This design was run with a modified .lib file in place of the original IHP SG13G2 PDK's. Gate delays, capacitances and power were changed (see the excerpt below), so these are not the results of the original IHP SG13G2. The PDK's .lef, .gds and wire RC files are unchanged.

==> src/rtl/alu_pipe.sv <==
// alu_pipe: registered RV32I register-register ALU with an optional
// iterative shift-add multiplier (MUL / MULHU). It uses valid/ready on both
// sides. Base ops complete in one cycle. A multiply takes XLEN iterations
// in S_MUL before its result is presented in S_OUT.
module alu_pipe #(
   parameter int XLEN   = 32,
   parameter bit MUL_EN = 1'b1
) (
   input  logic            clk,
   input  logic            rst,
   input  logic            in_valid,
   output logic            in_ready,
   input  logic [XLEN-1:0] operand_a,
   input  logic [XLEN-1:0] operand_b,
   input  logic [2:0]      funct3,
   input  logic            funct7,
   input  logic            mul_en,
   output logic            out_valid,
   input  logic            out_ready,
   output logic [XLEN-1:0] result,
   output logic            busy
);

   // The shift-amount width follows from XLEN and is never set on its own.
   localparam int SHW = $clog2(XLEN);
   localparam logic [SHW-1:0] LAST_CNT = SHW'(XLEN - 1);

   typedef enum logic [1:0] {
      S_IDLE = 2'd0,
      S_MUL  = 2'd1,
      S_OUT  = 2'd2
   } state_t;

   state_t              state_q, state_d;
   logic [XLEN-1:0]     result_q, result_d;
   logic [2*XLEN-1:0]   mcand_q, mcand_d;   // multiplicand, shifted left each step
   logic [XLEN-1:0]     mplier_q, mplier_d; // multiplier, shifted right each step
   logic [2*XLEN-1:0]   acc_q, acc_d;       // full-width product, so all-ones*all-ones fits
   logic [SHW-1:0]      cnt_q, cnt_d;
   logic                op_hi_q, op_hi_d;   // 1 = MULHU (upper half), 0 = MUL
   logic                rdy_en_q;           // holds in_ready low until one cycle after reset
   logic                accept;
   logic                launch;
   logic                is_mul;
   logic                start_mul;
   logic [2*XLEN-1:0]   partial;

   // Base RV32I register-register ALU evaluated at width XLEN.
   function automatic logic [XLEN-1:0] alu_base(
      input logic [XLEN-1:0] a,
      input logic [XLEN-1:0] b,
      input logic [2:0]      f3,
      input logic            f7
   );
      logic [XLEN-1:0] r;
      logic [SHW-1:0]  sh;
      sh = b[SHW-1:0];
      case (f3)
         3'b000: begin
            if (f7) begin
               r = a - b;
            end else begin
               r = a + b;
            end
         end
         3'b001: r = a << sh;
         3'b010: r = {{(XLEN-1){1'b0}}, ($signed(a) < $signed(b))};
         3'b011: r = {{(XLEN-1){1'b0}}, (a < b)};
         3'b100: r = a ^ b;
         3'b101: begin
            // The signed shift stays in its own statement so that it
            // remains arithmetic.
            if (f7) begin
               r = $signed(a) >>> sh;
            end else begin
               r = a >> sh;
            end
         end
         3'b110: r = a | b;
         3'b111: r = a & b;
         default: r = '0;
      endcase
      return r;
   endfunction

   // Handshake and status outputs come straight from registered state.
   assign in_ready  = rdy_en_q && ((state_q == S_IDLE) || ((state_q == S_OUT) && out_ready));
   assign out_valid = (state_q == S_OUT);
   assign busy      = (state_q == S_MUL);
   assign result    = result_q;

   // Decode the incoming op. When the multiplier is absent, mul_en is ignored.
   always_comb begin
      accept    = in_valid && in_ready;
      is_mul    = (MUL_EN == 1'b1) && mul_en;
      start_mul = is_mul && ((funct3 == 3'b000) || (funct3 == 3'b011));
      partial   = mplier_q[0] ? mcand_q : '0;
   end

   // Next state, operand latching and the shift-add iteration.
   always_comb begin
      state_d  = state_q;
      result_d = result_q;
      mcand_d  = mcand_q;
      mplier_d = mplier_q;
      acc_d    = acc_q;
      cnt_d    = cnt_q;
      op_hi_d  = op_hi_q;
      launch   = 1'b0;

      case (state_q)
         S_IDLE: begin
            launch = accept;
         end
         S_OUT: begin
            if (out_ready) begin
               if (accept) begin
                  launch = 1'b1;
               end else begin
                  state_d = S_IDLE;
               end
            end else begin
               state_d = S_OUT;
            end
         end
         S_MUL: begin
            acc_d    = acc_q + partial;
            mcand_d  = mcand_q << 1;
            mplier_d = mplier_q >> 1;
            cnt_d    = cnt_q + 1'b1;
            if (cnt_q == LAST_CNT) begin
               state_d = S_OUT;
               if (op_hi_q) begin
                  result_d = acc_d[2*XLEN-1:XLEN];
               end else begin
                  result_d = acc_d[XLEN-1:0];
               end
            end else begin
               state_d = S_MUL;
            end
         end
         default: begin
            state_d = S_IDLE;
         end
      endcase

      // A newly accepted op replaces whatever is being delivered this cycle.
      if (launch) begin
         if (start_mul) begin
            state_d  = S_MUL;
            mcand_d  = {{XLEN{1'b0}}, operand_a};
            mplier_d = operand_b;
            acc_d    = '0;
            cnt_d    = '0;
            op_hi_d  = (funct3 == 3'b011);
         end else if (is_mul) begin
            state_d  = S_OUT;
            result_d = '0;
         end else begin
            state_d  = S_OUT;
            result_d = alu_base(operand_a, operand_b, funct3, funct7);
         end
      end else begin
         op_hi_d = op_hi_d;
      end
   end

   // State and datapath registers. Reset discards any multiply in flight.
   always_ff @(posedge clk or posedge rst) begin
      if (rst) begin
         state_q  <= S_IDLE;
         result_q <= '0;
         mcand_q  <= '0;
         mplier_q <= '0;
         acc_q    <= '0;
         cnt_q    <= '0;
         op_hi_q  <= 1'b0;
         rdy_en_q <= 1'b0;
      end else begin
         state_q  <= state_d;
         result_q <= result_d;
         mcand_q  <= mcand_d;
         mplier_q <= mplier_d;
         acc_q    <= acc_d;
         cnt_q    <= cnt_d;
         op_hi_q  <= op_hi_d;
         rdy_en_q <= 1'b1;
      end
   end

endmodule

==> config.mk <==
export PLATFORM = ihp-sg13g2
export DESIGN_NAME = alu_pipe
export DESIGN_NICKNAME = d
export VERILOG_FILES = /design/src/rtl/alu_pipe.sv
export SDC_FILE = /design/constraint.sdc
export NUM_CORES = 1
export LEC_CHECK = 0
export BUFFER_PORTS_ARGS = -buffer_cell sg13g2_buf_2
export CELL_PAD_IN_SITES_DETAIL_PLACEMENT = 1
export CELL_PAD_IN_SITES_GLOBAL_PLACEMENT = 2
export CORE_ASPECT_RATIO = 0.75
export CORE_MARGIN = 22
export CORE_UTILIZATION = 39
export CTS_CLUSTER_SIZE = 6
export DETAILED_ROUTE_END_ITERATION = 10
export LIB_FILES = /design/modified/sg13g2_stdcell_typ_1p20V_25C.lib
export PLACE_DENSITY = 0.93
export SYNTH_ARGS = -nofsm -noshare
export SYNTH_HDL_FRONTEND = slang
export SYNTH_SLANG_ARGS = --single-unit
==> constraint.sdc <==
create_clock -name clk -period 7.25 [get_ports clk]
set_input_delay 0.725 -clock clk [delete_from_list [all_inputs] [get_ports clk]]
set_output_delay 0.725 -clock clk [all_outputs]
set_load 0.1 [all_outputs]
==> ihp-sg13g2_excerpts/config.mk <==
# Some lines of ihp-sg13g2/config.mk
# The design's config.mk overrides what is set with ?=.
export DONT_USE_CELLS += \
sg13g2_lgcp_1 \
sg13g2_sighold \
sg13g2_slgcp_1 \
sg13g2_dfrbp_2
export CORE_MARGIN ?= 17.5
export PLACE_DENSITY ?= 0.65
export MIN_ROUTING_LAYER    ?= Metal2
export MAX_ROUTING_LAYER    ?= Metal5
==> ihp-sg13g2_excerpts/tech.lef <==
# Some lines of ihp-sg13g2/lef/sg13g2_tech.lef
LAYER Metal1
  TYPE ROUTING ;
  DIRECTION HORIZONTAL ;
  PITCH 0.42 ;
  WIDTH 0.16 ;
END Metal1
LAYER Metal2
  TYPE ROUTING ;
  DIRECTION VERTICAL ;
  PITCH 0.48 ;
  WIDTH 0.20 ;
END Metal2
LAYER Metal3
  TYPE ROUTING ;
  DIRECTION HORIZONTAL ;
  PITCH 0.42 ;
  WIDTH 0.20 ;
END Metal3
LAYER Metal4
  TYPE ROUTING ;
  DIRECTION VERTICAL ;
  PITCH 0.48 ;
  WIDTH 0.20 ;
END Metal4
LAYER Metal5
  TYPE ROUTING ;
  DIRECTION HORIZONTAL ;
  PITCH 0.42 ;
  WIDTH 0.20 ;
END Metal5
# Some lines of ihp-sg13g2/lef/sg13g2_stdcell.lef
SITE CoreSite
  CLASS CORE ;
  SIZE 0.48 BY 3.78 ;
END CoreSite
==> ihp-sg13g2_excerpts/setRC.tcl <==
# Some lines of ihp-sg13g2/setRC.tcl
# kohm/um and pF/um, for estimates until the routed wires are extracted.
set_layer_rc -layer Metal2 -resistance 2.53519E-03 -capacitance 1.69121E-04
set_layer_rc -layer Metal3 -resistance 1.54329E-03 -capacitance 1.82832E-04
set_layer_rc -layer Metal4 -resistance 6.31424E-04 -capacitance 1.66454E-04
set_layer_rc -layer Metal5 -resistance 6.84051E-04 -capacitance 8.57431E-05
set_wire_rc -signal -resistance 2.07259E-03 -capacitance 1.73072E-04
set_wire_rc -clock -resistance 2.48603E-03 -capacitance 1.44812E-04
==> ihp-sg13g2_excerpts/modified/cells.lib <==
/* Modified .lib (not the original IHP SG13G2 values) */
/* Excerpt of the modified library that the flow read. It holds, for a selection of cell families,
   the type with the most total area after synthesis of the first run. Some cells of the worst setup
   path after synthesis of the first run are included. Some of that path's arcs have their delay
   table, with only the index points near the path's slews and loads. Where several tables fit an
   arc's edges, the slowest sets its delay; tables that set no delay on this path are left out. The
   other tables are samples, cut to their first index points. Other cells, attributes and tables are
   omitted. */
/* /design/modified/sg13g2_stdcell_typ_1p20V_25C.lib (modified) */
library (sg13g2_stdcell_typ_1p20V_25C) {
  delay_model : table_lookup;
  capacitive_load_unit (1,pf);
  leakage_power_unit : "1pW";
  time_unit : "1ns";
  voltage_unit : "1V";
  nom_voltage : 1.2;
  power_lut_template (POWER_7x7ds1) {
    variable_1 : input_transition_time;
    variable_2 : total_output_net_capacitance;
  }
  lu_table_template (TIMING_DELAY_7x7ds1) {
    variable_1 : input_net_transition;
    variable_2 : total_output_net_capacitance;
  }
  power_lut_template (passive_POWER_7x1ds1) {
    variable_1 : input_transition_time;
  }
  cell (sg13g2_a221oi_1) {
    area : 14.5152;
    pin (Y) {
      direction : "output";
      function : "!((A1*A2)+(B1*B2)+C1)";
      timing () {
        related_pin : "A1";
        timing_sense : negative_unate;
        timing_type : combinational;
        when : "(A2 * B1 * !B2 * !C1)";
        cell_rise (TIMING_DELAY_7x7ds1) {
          index_1 ("0.0186, 0.0966");
          index_2 ("0.001, 0.0234");
          values ( \
            "0.14737, 0.424143", \
            "0.186489, 0.466164" \
          );
        }
      }
    }
    pin (A1) {
      direction : "input";
      capacitance : 0.00240291;
      rise_capacitance : 0.00238241;
      fall_capacitance : 0.0024234;
    }
    pin (A2) {
      direction : "input";
      capacitance : 0.002432;
      rise_capacitance : 0.00247112;
      fall_capacitance : 0.00239289;
    }
    pin (B1) {
      direction : "input";
      capacitance : 0.00236887;
      rise_capacitance : 0.00236213;
      fall_capacitance : 0.00237561;
    }
    pin (B2) {
      direction : "input";
      capacitance : 0.00244668;
      rise_capacitance : 0.00249905;
      fall_capacitance : 0.00239431;
    }
    pin (C1) {
      direction : "input";
      capacitance : 0.00231328;
      rise_capacitance : 0.00237603;
      fall_capacitance : 0.00225053;
    }
  }
  cell (sg13g2_a22oi_1) {
    area : 10.8486;
    cell_leakage_power : 209.686;
    pin (Y) {
      direction : "output";
      function : "!((A1*A2)+(B1*B2))";
    }
    pin (A1) {
      direction : "input";
      capacitance : 0.00251392;
      rise_capacitance : 0.00249526;
      fall_capacitance : 0.00253259;
    }
    pin (A2) {
      direction : "input";
      capacitance : 0.00250751;
      rise_capacitance : 0.00254912;
      fall_capacitance : 0.00246591;
    }
    pin (B1) {
      direction : "input";
      capacitance : 0.00246067;
      rise_capacitance : 0.00257179;
      fall_capacitance : 0.00234957;
    }
    pin (B2) {
      direction : "input";
      capacitance : 0.00244247;
      rise_capacitance : 0.00249382;
      fall_capacitance : 0.00239112;
    }
  }
  cell (sg13g2_and2_1) {
    area : 9.072;
    cell_leakage_power : 213.296;
    pin (X) {
      direction : "output";
      function : "(A*B)";
    }
    pin (A) {
      direction : "input";
      capacitance : 0.00244086;
      rise_capacitance : 0.0024426;
      fall_capacitance : 0.00243911;
    }
    pin (B) {
      direction : "input";
      capacitance : 0.00243468;
      rise_capacitance : 0.00248592;
      fall_capacitance : 0.00238343;
    }
  }
  cell (sg13g2_and4_2) {
    area : 16.3296;
    pin (X) {
      direction : "output";
      function : "(A*B*C*D)";
      timing () {
        related_pin : "C";
        timing_sense : positive_unate;
        timing_type : combinational;
        cell_rise (TIMING_DELAY_7x7ds1) {
          index_1 ("0.0186, 0.0966, 0.174");
          index_2 ("0.001, 0.0468");
          values ( \
            "0.282255, 0.452033", \
            "0.332137, 0.503167", \
            "0.372433, 0.545441" \
          );
        }
      }
    }
    pin (A) {
      direction : "input";
      capacitance : 0.00227872;
      rise_capacitance : 0.00227035;
      fall_capacitance : 0.0022871;
    }
    pin (B) {
      direction : "input";
      capacitance : 0.00239288;
      rise_capacitance : 0.00243045;
      fall_capacitance : 0.00235531;
    }
    pin (C) {
      direction : "input";
      capacitance : 0.00239077;
      rise_capacitance : 0.00243724;
      fall_capacitance : 0.00234431;
    }
    pin (D) {
      direction : "input";
      capacitance : 0.00239722;
      rise_capacitance : 0.00245271;
      fall_capacitance : 0.00234172;
    }
  }
  cell (sg13g2_buf_1) {
    area : 7.2576;
    cell_leakage_power : 246.007;
    pin (X) {
      direction : "output";
      function : "A";
    }
    pin (A) {
      direction : "input";
      capacitance : 0.00221812;
      rise_capacitance : 0.00224688;
      fall_capacitance : 0.00218937;
    }
  }
  cell (sg13g2_buf_4) {
    area : 14.5152;
    pin (X) {
      direction : "output";
      function : "A";
      timing () {
        related_pin : "A";
        timing_sense : positive_unate;
        timing_type : combinational;
        cell_fall (TIMING_DELAY_7x7ds1) {
          index_1 ("0.0186, 0.0966, 0.174");
          index_2 ("0.001, 0.0936, 0.156");
          values ( \
            "0.0793046, 0.16084, 0.205815", \
            "0.126803, 0.20962, 0.254794", \
            "0.158147, 0.243613, 0.288746" \
          );
        }
      }
    }
    pin (A) {
      direction : "input";
      capacitance : 0.00362811;
      rise_capacitance : 0.00378202;
      fall_capacitance : 0.00347421;
    }
  }
  cell (sg13g2_dfrbpq_1) {
    area : 48.9888;
    cell_leakage_power : 673.881;
    pin (Q) {
      direction : "output";
      function : "IQ";
      timing () {
        related_pin : "CLK";
        timing_sense : non_unate;
        timing_type : rising_edge;
        cell_rise (TIMING_DELAY_7x7ds1) {
          index_1 ("0.0186, 0.0966");
          index_2 ("0.001, 0.0234, 0.039");
          values ( \
            "0.293867, 0.416525, 0.497959", \
            "0.3645, 0.48824, 0.569892" \
          );
        }
      }
    }
    pin (CLK) {
      direction : "input";
      capacitance : 0.00307434;
      rise_capacitance : 0.00329598;
      fall_capacitance : 0.00281577;
      internal_power () {
        rise_power (passive_POWER_7x1ds1) {
          index_1 ("0.0186, 0.0966");
          values ( \
            "0.0121515, 0.0117266" \
          );
        }
      }
    }
    pin (D) {
      direction : "input";
      capacitance : 0.00157578;
      rise_capacitance : 0.00156458;
      fall_capacitance : 0.00158699;
    }
    pin (RESET_B) {
      direction : "input";
      capacitance : 0.00564619;
      rise_capacitance : 0.00565721;
      fall_capacitance : 0.005637;
    }
    ff (IQ,IQN) {
      clear : "RESET_B'";
      clocked_on : "CLK";
      next_state : "D";
    }
  }
  cell (sg13g2_inv_1) {
    area : 5.4432;
    cell_leakage_power : 149.948;
    pin (Y) {
      direction : "output";
      function : "!(A)";
      timing () {
        related_pin : "A";
        timing_sense : negative_unate;
        timing_type : combinational;
        cell_rise (TIMING_DELAY_7x7ds1) {
          index_1 ("0.0186, 0.0966, 0.174");
          index_2 ("0.001, 0.0234, 0.039");
          values ( \
            "0.024472, 0.101027, 0.152483", \
            "0.0474017, 0.151581, 0.205087", \
            "0.0588566, 0.191626, 0.251372" \
          );
        }
      }
    }
    pin (A) {
      direction : "input";
      capacitance : 0.00232263;
      rise_capacitance : 0.00236455;
      fall_capacitance : 0.00228073;
    }
  }
  cell (sg13g2_mux2_1) {
    area : 18.144;
    cell_leakage_power : 726.7;
    pin (X) {
      direction : "output";
      function : "(!S*A0)+(S*A1)";
      timing () {
        related_pin : "A0";
        timing_sense : positive_unate;
        timing_type : combinational;
        cell_rise (TIMING_DELAY_7x7ds1) {
          index_1 ("0.0186, 0.0966, 0.174");
          index_2 ("0.001, 0.0234, 0.039");
          values ( \
            "0.100314, 0.189982, 0.246345", \
            "0.145406, 0.235497, 0.291982", \
            "0.176091, 0.267316, 0.323983" \
          );
        }
      }
    }
    pin (A0) {
      direction : "input";
      capacitance : 0.00236347;
      rise_capacitance : 0.00239956;
      fall_capacitance : 0.00232737;
    }
    pin (A1) {
      direction : "input";
      capacitance : 0.00245192;
      rise_capacitance : 0.00248787;
      fall_capacitance : 0.00241597;
    }
    pin (S) {
      direction : "input";
      capacitance : 0.00429276;
      rise_capacitance : 0.0043321;
      fall_capacitance : 0.00425343;
    }
  }
  cell (sg13g2_nand2_1) {
    area : 7.2576;
    cell_leakage_power : 114.556;
    pin (Y) {
      direction : "output";
      function : "!(A*B)";
      timing () {
        related_pin : "A";
        timing_sense : negative_unate;
        timing_type : combinational;
        cell_rise (TIMING_DELAY_7x7ds1) {
          index_1 ("0.0186, 0.0966");
          index_2 ("0.001, 0.0234");
          values ( \
            "0.031578, 0.120736", \
            "0.0607508, 0.180023" \
          );
        }
      }
      internal_power () {
        related_pin : "B";
        rise_power (POWER_7x7ds1) {
          index_1 ("0.0186, 0.0966");
          index_2 ("0.001, 0.0234, 0.039");
          values ( \
            "0.0017647, 0.00189817, 0.00187584", \
            "0.00162669, 0.00177502, 0.00177972" \
          );
        }
      }
    }
    pin (A) {
      direction : "input";
      capacitance : 0.00288593;
      rise_capacitance : 0.00292764;
      fall_capacitance : 0.00284422;
    }
    pin (B) {
      direction : "input";
      capacitance : 0.00297812;
      rise_capacitance : 0.00309603;
      fall_capacitance : 0.0028602;
    }
  }
  cell (sg13g2_nor2_1) {
    area : 7.2576;
    cell_leakage_power : 221.406;
    pin (Y) {
      direction : "output";
      function : "!(A+B)";
    }
    pin (A) {
      direction : "input";
      capacitance : 0.00234132;
      rise_capacitance : 0.00231938;
      fall_capacitance : 0.00236327;
    }
    pin (B) {
      direction : "input";
      capacitance : 0.00224768;
      rise_capacitance : 0.00230443;
      fall_capacitance : 0.00219091;
    }
  }
  cell (sg13g2_nor3_2) {
    area : 16.3296;
    pin (Y) {
      direction : "output";
      function : "!(A+B+C)";
      timing () {
        related_pin : "C";
        timing_sense : negative_unate;
        timing_type : combinational;
        cell_rise (TIMING_DELAY_7x7ds1) {
          index_1 ("0.0186, 0.0966");
          index_2 ("0.001, 0.0468, 0.078");
          values ( \
            "0.0569464, 0.311837, 0.480634", \
            "0.0855187, 0.347892, 0.51757" \
          );
        }
      }
    }
    pin (A) {
      direction : "input";
      capacitance : 0.00443496;
      rise_capacitance : 0.00438431;
      fall_capacitance : 0.00448561;
    }
    pin (B) {
      direction : "input";
      capacitance : 0.00442889;
      rise_capacitance : 0.00442762;
      fall_capacitance : 0.00443015;
    }
    pin (C) {
      direction : "input";
      capacitance : 0.00429032;
      rise_capacitance : 0.00442223;
      fall_capacitance : 0.00415842;
    }
  }
  cell (sg13g2_o21ai_1) {
    area : 9.072;
    cell_leakage_power : 283.674;
    pin (Y) {
      direction : "output";
      function : "!((A1+A2)*B1)";
      timing () {
        related_pin : "A1";
        timing_sense : negative_unate;
        timing_type : combinational;
        cell_fall (TIMING_DELAY_7x7ds1) {
          index_1 ("0.174, 0.3294");
          index_2 ("0.001, 0.0234");
          values ( \
            "0.145615, 0.334203", \
            "0.180581, 0.412369" \
          );
        }
      }
      internal_power () {
        related_pin : "B1";
        rise_power (POWER_7x7ds1) {
          index_1 ("0.0186, 0.0966");
          index_2 ("0.001, 0.0234");
          values ( \
            "0.00124282, 0.0016197", \
            "0.00113027, 0.00144649" \
          );
        }
      }
    }
    pin (A1) {
      direction : "input";
      capacitance : 0.00293325;
      rise_capacitance : 0.00301384;
      fall_capacitance : 0.00285266;
    }
    pin (A2) {
      direction : "input";
      capacitance : 0.00290632;
      rise_capacitance : 0.00306896;
      fall_capacitance : 0.00274368;
    }
    pin (B1) {
      direction : "input";
      capacitance : 0.00279238;
      rise_capacitance : 0.00287067;
      fall_capacitance : 0.00271409;
    }
  }
  cell (sg13g2_or2_1) {
    area : 9.072;
    cell_leakage_power : 183.832;
    pin (X) {
      direction : "output";
      function : "(A+B)";
    }
    pin (A) {
      direction : "input";
      capacitance : 0.00204906;
      rise_capacitance : 0.00204122;
      fall_capacitance : 0.0020569;
    }
    pin (B) {
      direction : "input";
      capacitance : 0.00190661;
      rise_capacitance : 0.00194964;
      fall_capacitance : 0.00186357;
    }
  }
  cell (sg13g2_or4_1) {
    area : 14.5152;
    pin (X) {
      direction : "output";
      function : "(A+B+C+D)";
      timing () {
        related_pin : "A";
        timing_sense : positive_unate;
        timing_type : combinational;
        cell_fall (TIMING_DELAY_7x7ds1) {
          index_1 ("0.0186, 0.0966");
          index_2 ("0.001, 0.0234, 0.039");
          values ( \
            "0.299983, 0.44, 0.506112", \
            "0.342141, 0.482124, 0.549393" \
          );
        }
      }
    }
    pin (A) {
      direction : "input";
      capacitance : 0.00214792;
      rise_capacitance : 0.00215885;
      fall_capacitance : 0.00213698;
    }
    pin (B) {
      direction : "input";
      capacitance : 0.00207263;
      rise_capacitance : 0.00210177;
      fall_capacitance : 0.00204351;
    }
    pin (C) {
      direction : "input";
      capacitance : 0.00204544;
      rise_capacitance : 0.00208776;
      fall_capacitance : 0.00200314;
    }
    pin (D) {
      direction : "input";
      capacitance : 0.0019773;
      rise_capacitance : 0.00206385;
      fall_capacitance : 0.00189075;
    }
  }
  cell (sg13g2_tiehi) {
    area : 7.2576;
    cell_leakage_power : 94.6477;
    pin (L_HI) {
      direction : "output";
      function : "1";
    }
  }
  cell (sg13g2_xnor2_1) {
    area : 14.5152;
    cell_leakage_power : 362.267;
    pin (Y) {
      direction : "output";
      function : "!(A^B)";
      timing () {
        related_pin : "B";
        timing_sense : positive_unate;
        timing_type : combinational;
        when : "A";
        cell_rise (TIMING_DELAY_7x7ds1) {
          index_1 ("0.174, 0.3294");
          index_2 ("0.001, 0.0234, 0.039");
          values ( \
            "0.222673, 0.349354, 0.4288", \
            "0.277854, 0.409106, 0.488169" \
          );
        }
      }
    }
    pin (A) {
      direction : "input";
      capacitance : 0.00483474;
      rise_capacitance : 0.00486328;
      fall_capacitance : 0.0048062;
    }
    pin (B) {
      direction : "input";
      capacitance : 0.00437595;
      rise_capacitance : 0.00439426;
      fall_capacitance : 0.00435763;
    }
  }
}
(results with the modified .lib)
# --- Cells and area after synthesis of the first run, for the excerpt's cell types ---
synth_cell_usage:
  columns: ["cell_type", "n", "area_um2"]
  rows:
  - ["dfrbpq_1", 201, 9846.7]
  - ["o21ai_1", 466, 4227.6]
  - ["nand2_1", 442, 3207.9]
  - ["buf_1", 390, 2830.5]
  - ["nor2_1", 358, 2598.2]
  - ["mux2_1", 116, 2104.7]
  - ["a22oi_1", 190, 2061.2]
  - ["xnor2_1", 130, 1887.0]
  - ["a221oi_1", 63, 914.5]
  - ["inv_1", 159, 865.5]
  - ["and2_1", 66, 598.8]
  - ["or2_1", 40, 362.9]
  - ["buf_4", 6, 87.1]
  - ["or4_1", 5, 72.6]
  - ["and4_2", 1, 16.3]
  - ["nor3_2", 1, 16.3]
  - ["tiehi", 1, 7.3]
  - ["types not in the excerpt (25)", 809, 8709.1]
  - ["total", 3444, 40414.0]

# --- Worst setup path after synthesis of the first run, arc by arc ---
# OpenSTA, ideal clock, no wires.
synth_launch:
  kind: "register -> register"
  launch_clock_arrival_ns: 0.0000
synth_arcs:
  columns: ["cell_type", "arc", "edge_in_out", "input_slew_ns", "fanout", "output_load_pF", "cell_delay_ns"]
  rows:
  - ["dfrbpq_1", "CLK->Q", "rise->rise", 0.0000, 1, 0.0170, 0.3644]
  - ["buf_16", "A->X", "rise->rise", 0.1476, 7, 0.0231, 0.1451]
  - ["a21oi_1", "A2->Y", "rise->fall", 0.0331, 1, 0.0042, 0.0864]
  - ["nor3_2", "C->Y", "fall->rise", 0.0650, 4, 0.0102, 0.1262]
  - ["and4_2", "C->X", "rise->rise", 0.1300, 1, 0.0025, 0.3552]
  - ["a221oi_1", "B2->Y", "rise->fall", 0.0715, 1, 0.0035, 0.1122]
  - ["buf_4", "A->X", "fall->fall", 0.1129, 3, 0.0094, 0.1410]
  - ["or4_1", "A->X", "fall->fall", 0.0330, 2, 0.0053, 0.3344]
  - ["a221oi_1", "A1->Y", "fall->rise", 0.0797, 2, 0.0053, 0.2319]
  - ["o21ai_1", "A1->Y", "rise->fall", 0.1909, 3, 0.0098, 0.2255]
  - ["o21ai_1", "A1->Y", "fall->rise", 0.1528, 3, 0.0075, 0.2544]
  - ["o21ai_1", "A2->Y", "rise->fall", 0.1940, 1, 0.0035, 0.1477]
  - ["buf_4", "A->X", "fall->fall", 0.0858, 4, 0.0105, 0.1287]
  - ["a21o_2", "A2->X", "fall->fall", 0.0325, 2, 0.0056, 0.1920]
  - ["o21ai_1", "A2->Y", "fall->rise", 0.0478, 2, 0.0099, 0.2153]
  - ["a21oi_2", "A2->Y", "rise->fall", 0.2217, 1, 0.0027, 0.1368]
  - ["o21ai_1", "A2->Y", "fall->rise", 0.0837, 3, 0.0092, 0.2307]
  - ["xnor2_1", "B->Y", "rise->rise", 0.2137, 1, 0.0031, 0.2486]
  - ["o21ai_1", "A2->Y", "rise->fall", 0.1607, 1, 0.0016, 0.1235]
synth_capture:
  t_arrival_ns: 3.7999
  t_required_ns: 6.9854
  slack_ns: 3.1855

(results with the modified .lib)
==> out/results.ini, run 1 <==
[cts]
cts_setup_buffers = 0
cts.htree.levels = 3
cts_buffers = 43
clk_latency_ns = 0.37
cts.hold.buffers_added = 0
path_clk_slew_ns = 0.04
cts_buffer_depth = 3
post_cts_resized = 0
cts_tree = built
clock_sinks = 201
cts_root_buf = buf_16

[sta]
rsz0062_at_grt = no
relSlewSlack = 0.6419
whs_ns = 0.5387
finalSetupTns_ns = 0
max_freq_mhz = 177.0
min_period_ns = 5.649
finalCritPeriodShare = 0.7792
drv_fanout = 0
tightestPinTransition_ns = 0.8979
setup_violations = 0
slew_viol_final = 0
hold_violations = 0
fin_worst_skew_ns = 0.01268

[finish]
layout.nets = 3598
final_util = 0.4161
design_area_mm2 = 0.04265
layout-drive-gt1-share = 0.04844
area_growth_pct = 5.521
n_antenna_cell = 0

[place]
hpwl_um = 105100
port_buffers = 107
place_congestion = 0.5652
placed_area_mm2 = 0.04042

[floorplan]
io_pins = 108
core_mm2 = 0.1025
die-area_mm2 = 0.1342
die_x_um = 415.7
floorplan.initialDensity = 0.3943
fp.dieH_um = 322.8
num_tap_cells = 0
fp-row-count = 73

[logic_synthesis]
synth_cells = 3444
ys_seq_area_frac = 0.2436
avgSynthCellArea_um2 = 11.74
yosysTopAreaCell = dfrbpq_1
netlist_area_mm2 = 0.04042
yosysTopAreaCellShare = 0.2436
ys_warn_count = 1
synth_nets = 3517
yosysUniqueCellTypes = 42
synth_seq_cells = 201
synthTopCellsByArea = dfrbpq_1 24%, o21ai_1 10%, nand2_1 7.9%, buf_1 7.0%, nor2_1 6.4%

[worst_setup_path]
cpPeakStageDelay_ns = 0.48
cp_max_fo = 7
crit_path_start_kind = register
crit_chain = buf_1 > nand2_2 > o21ai_1 > and4_1 > a221oi_1 > or4_1 > a221oi_1 > o21ai_1 > o21ai_1 > o21ai_1 > a21o_2 > o21ai_1 > a21oi_2 > o21ai_1 > a21oi_1 > o21ai_1
cp_common_cell = o21ai_1
critical_path_class = register to register
crit_arrival_ns = 5.69
slowest_stage = a221oi_1
critPathRequiredTime_ns = 7.29
critPathCaptureType = register

[grt]
grt_max_degree = 9
grt-ovfl-total = 0
grt_pass1_wl_um = 188600
gr-usage-all-layers = 0.1211
antenna_found_initial = 1
grt_pass1_vias = 25590

[drt]
drtAntennaViolNets = 0
drc = 0
via_per_inst = 7.046
drt-initial-drc-count = 1582
firstDrtPassIters = 5
wire_per_inst_um = 36.31
num_vias = 24870
wl_um = 128200

[worst_hold_path]
hold_class = register to register

[power_and_ir_drop]
ir_drop_v = 0.003005
power_density_mw_per_mm2 = 148.4
p_leak_nw = 5980

[outcome]
status = finished, final reports clean

[run]
drv_cap = 0

synthesized netlist by cell type:
master	n
a21o_1	57
a21o_2	1
a21oi_1	200
a21oi_2	3
a221oi_1	63
a22oi_1	190
and2_1	66
and3_1	14
and4_1	4
and4_2	1
buf_1	390
buf_16	5
buf_2	15
buf_4	6
buf_8	12
dfrbpq_1	201
inv_1	159
inv_2	1
inv_4	1
mux2_1	116
mux4_1	6
nand2_1	442
nand2_2	2
nand2b_1	50
nand2b_2	1
nand3_1	161
nand3b_1	6
nand4_1	15
nor2_1	358
nor2_2	1
nor2b_1	69
nor3_1	73
nor3_2	1
nor4_1	30
o21ai_1	466
or2_1	40
or2_2	2
or3_1	8
or4_1	5
tiehi	1
xnor2_1	130
xor2_1	72
area by class of cell:
class                           instances  area [um2]
Fill cell                            7823       59860
Multi-Input combinational cell       2653       26120
Sequential cell                       201        9847
Timing Repair Buffer                  464        3562
Clock buffer                           49        2223
Inverter                              161       883.6
Clock inverter                          1       10.89
Tie cell                                1       7.258
registers in the layout, indices dropped and copies added (netlist names):
register  cells
acc_q        64
mplier_q     32
op_hi_q       1
rdy_en_q      1
mcand_q      64
result       32
cnt_q         5
state_q       2
where the power goes:
part,internal [mW],switching (mW)
registers,2.27,0.311
logic,0.694,1.31
clock network,1.29,0.448
layout by cell type, fill, tap and decap left out, types with 73 or more instances in the layout:
cell and instances:
nor2_1 358, a22oi_1 190, nand2_1 442, a21oi_1 200
o21ai_1 466, buf_2 107, nand3_1 161, buf_1 357
nor3_1 73, inv_1 159, dfrbpq_1 201, xnor2_1 130
mux2_1 116
routing by layer:
layer   GRT usage  share of wire  wire [um]
Metal3     0.2252           0.51      65780
Metal2     0.2575           0.45      57210
Metal4   0.003640          0.038       4904
Metal5  0.0004555         0.0023        295
stage by stage:
step	std cells	setup slack, ns	total power, mW
after floorplan	3444	1.001	4.039
after global placement	3480	1.879	4.468
after detailed placement	3480	1.777	4.527
after CTS	3530	1.694	6.277
after global routing	3530	1.148	6.596
final	3530	1.601	6.331
critical path, delay by kind of cell (launching register included):
kind,cells,cell delay (ns)
flops,1,0.38
buf+inv,1,0.24
simple gates,3,0.97
compound gates,12,3.72
cell families after synthesis:
family	count (synthesis)	share of synthesized area
buffers and inverters	589	0.1100
xor gates and xnor gates	202	0.07255
other	1	0.0001796
muxes	122	0.05774
DFF	201	0.2436
AOI/OAI and AO/OA	980	0.2425
and+or+nand+nor	1349	0.2734
path summary, 6_finish.rpt:
check	start	slack (ns)	cells past startpoint	endpoint
setup / recovery	mcand_q[2]	1.60	16	acc_q[42]
hold / removal	mplier_q[15]	0.54	2	mplier_q[15]
setup reg to reg	mcand_q[2]	1.60	16	acc_q[42]
hold reg to reg	mplier_q[15]	0.54	2	mplier_q[15]
max in group asynchronous	rst	4.34	7	mplier_q[31]
min in group asynchronous	rst	1.26	3	result[2]
Power figures use the tool's default switching activity.
==> run 2: changes to the inputs <==
clock period = 5.21 ns   (was 7.25 ns; I/O delays follow)
(results with the modified .lib)
==> out/results.ini, run 2 (same netlist as run 1, synthesis figures left out) <==
[outcome]
status = finished, final reports clean

[sta]
finalCritPeriodShare = 0.9508
min_period_ns = 4.953
setup_violations = 0
finalSetupTns_ns = 0
max_freq_mhz = 201.9
relSlewSlack = 0.6168
drv_fanout = 0
slew_viol_final = 0
fin_worst_skew_ns = 0.01193
hold_violations = 0
setup_ws_ns = 0.2566
whs_ns = 0.4753
tightestPinTransition_ns = 0.9608

[floorplan]
fp.dieH_um = 322.8
core_mm2 = 0.1025
die_x_um = 415.7
fp-row-count = 73
num_tap_cells = 0
die-area_mm2 = 0.1342
floorplan.initialDensity = 0.3943
io_pins = 108

[finish]
design_area_mm2 = 0.04305
nFillCells = 7797
multi_input_area_mm2 = 0.02615
final_util = 0.4200
mostFrequentLayoutCell = o21ai_1
seq_area_mm2 = 0.009847
reg_top3 = acc_q: 64 flops, mcand_q: 64 flops
area_growth_pct = 6.509
layout.nets = 3641
layout_common_cells = 466 x o21ai_1, 442 x nand2_1, 379 x buf_1, 358 x nor2_1, 201 x dfrbpq_1
n_antenna_cell = 0
layout-drive-gt1-share = 0.05542

[cts]
cts_tree = built
cts_root_buf = buf_16
cts.hold.buffers_added = 0
cts.htree.levels = 3
cts_buffers = 43
clk_latency_ns = 0.37
path_clk_slew_ns = 0.03
clock_sinks = 201
cts_buffer_depth = 3

[power_and_ir_drop]
ir_drop_v = 0.005213
power_density_mw_per_mm2 = 205.8
p_leak_nw = 5941

[drt]
num_vias = 25090
drtAntennaViolNets = 0
wl_um = 130000
via_per_inst = 7.021
drc = 0
wire_per_inst_um = 36.39
firstDrtPassIters = 5
drt-initial-drc-count = 1567

[grt]
grt_pass1_wl_um = 190300
antenna_found_initial = 0
gr-usage-all-layers = 0.1225
grt-ovfl-total = 0
grt_max_degree = 9
grt_pass1_vias = 25760

[place]
placed_area_mm2 = 0.04067
port_buffers = 107
pre_cts_slack_ns = 0.06570
hpwl_um = 107000
place_congestion = 0.5723

[worst_setup_path]
critPathRequiredTime_ns = 5.28
cp_max_fo = 7
critical_path_class = register to register
crit_path_start_kind = register
critPathCaptureType = register
crit_arrival_ns = 5.03

[worst_hold_path]
hold_class = primary input to register

[run]
drv_cap = 0

[run 2: changes by cell type in the layout (fill, tap and decap cells not counted), sizes merged]
cell and delta:
buf +43
[run 2: path summary, 6_finish.rpt]
check	startpoint	endpoint	slack, ns	depth (start not counted)
hold reg to reg	mplier_q[10]	mplier_q[10]	0.54	2
setup reg to reg	acc_q[3]	result[10]	0.26	20
min in group asynchronous	rst	acc_q[17]	0.61	2
hold / removal	out_ready	state_q[1]	0.48	4
setup / recovery	acc_q[3]	result[10]	0.26	20
max in group asynchronous	rst	mcand_q[58]	3.02	6
[run 2: final cells by class]
class / count / share of cell area
flip-flops and latches: 201 / 0.2287
clock inverters: 1 / 0.0002529
inverters: 161 / 0.02057
tie cells: 1 / 0.0001686
repair buffers: 507 / 0.09124
multi-input cells: 2653 / 0.6074
clock buffers: 49 / 0.05163
[run 2: critical path, cell delays in order (launching register included)]
cell and delay, ns:
dfrbpq_1 0.47, buf_1 0.21, nand2_1 0.12, o21ai_1 0.19, and4_1 0.39, a221oi_1 0.15
or4_1 0.47, a221oi_1 0.24, buf_2 0.20, o21ai_1 0.17, o21ai_1 0.18, buf_2 0.17
o21ai_1 0.14, buf_4 0.16, a21o_2 0.21, o21ai_1 0.30, a21oi_2 0.18, o21ai_1 0.23
buf_2 0.18, xnor2_1 0.18, o21ai_1 0.13
[run 2: power by group]
group          total, mW  internal, mW  switching [mW]
logic               2.82         0.987            1.83
clock network       2.45          1.80           0.648
registers           3.59          3.15           0.438
total               8.86          5.94            2.92
[run 2: what timing repair did]
item | 4_1_cts | 5_1_grt
setup buffers | 1 | 11
pin swaps | 1 | 10
resized for setup | 0 | 7
setup endpoints to repair | 1 | 35
cloned | 0 | 0
[run 2: metrics by stage]
step                      std cells  total power, mW
final                          3573            8.861
after global routing           3573            9.219
after CTS                      3562            8.764
after detailed placement       3511            6.322
after global placement         3511            6.230
after floorplan                3444            5.598
[run 2: metal layers]
metal	wire length (um)	up-vias	part of all wire	track usage
Metal5	730	-	0.0056	0.001696
Metal4	5832	42	0.045	0.002406
Metal3	67080	828	0.52	0.2304
Metal2	56370	12130	0.43	0.2570
Metal1	-	12090	-	-
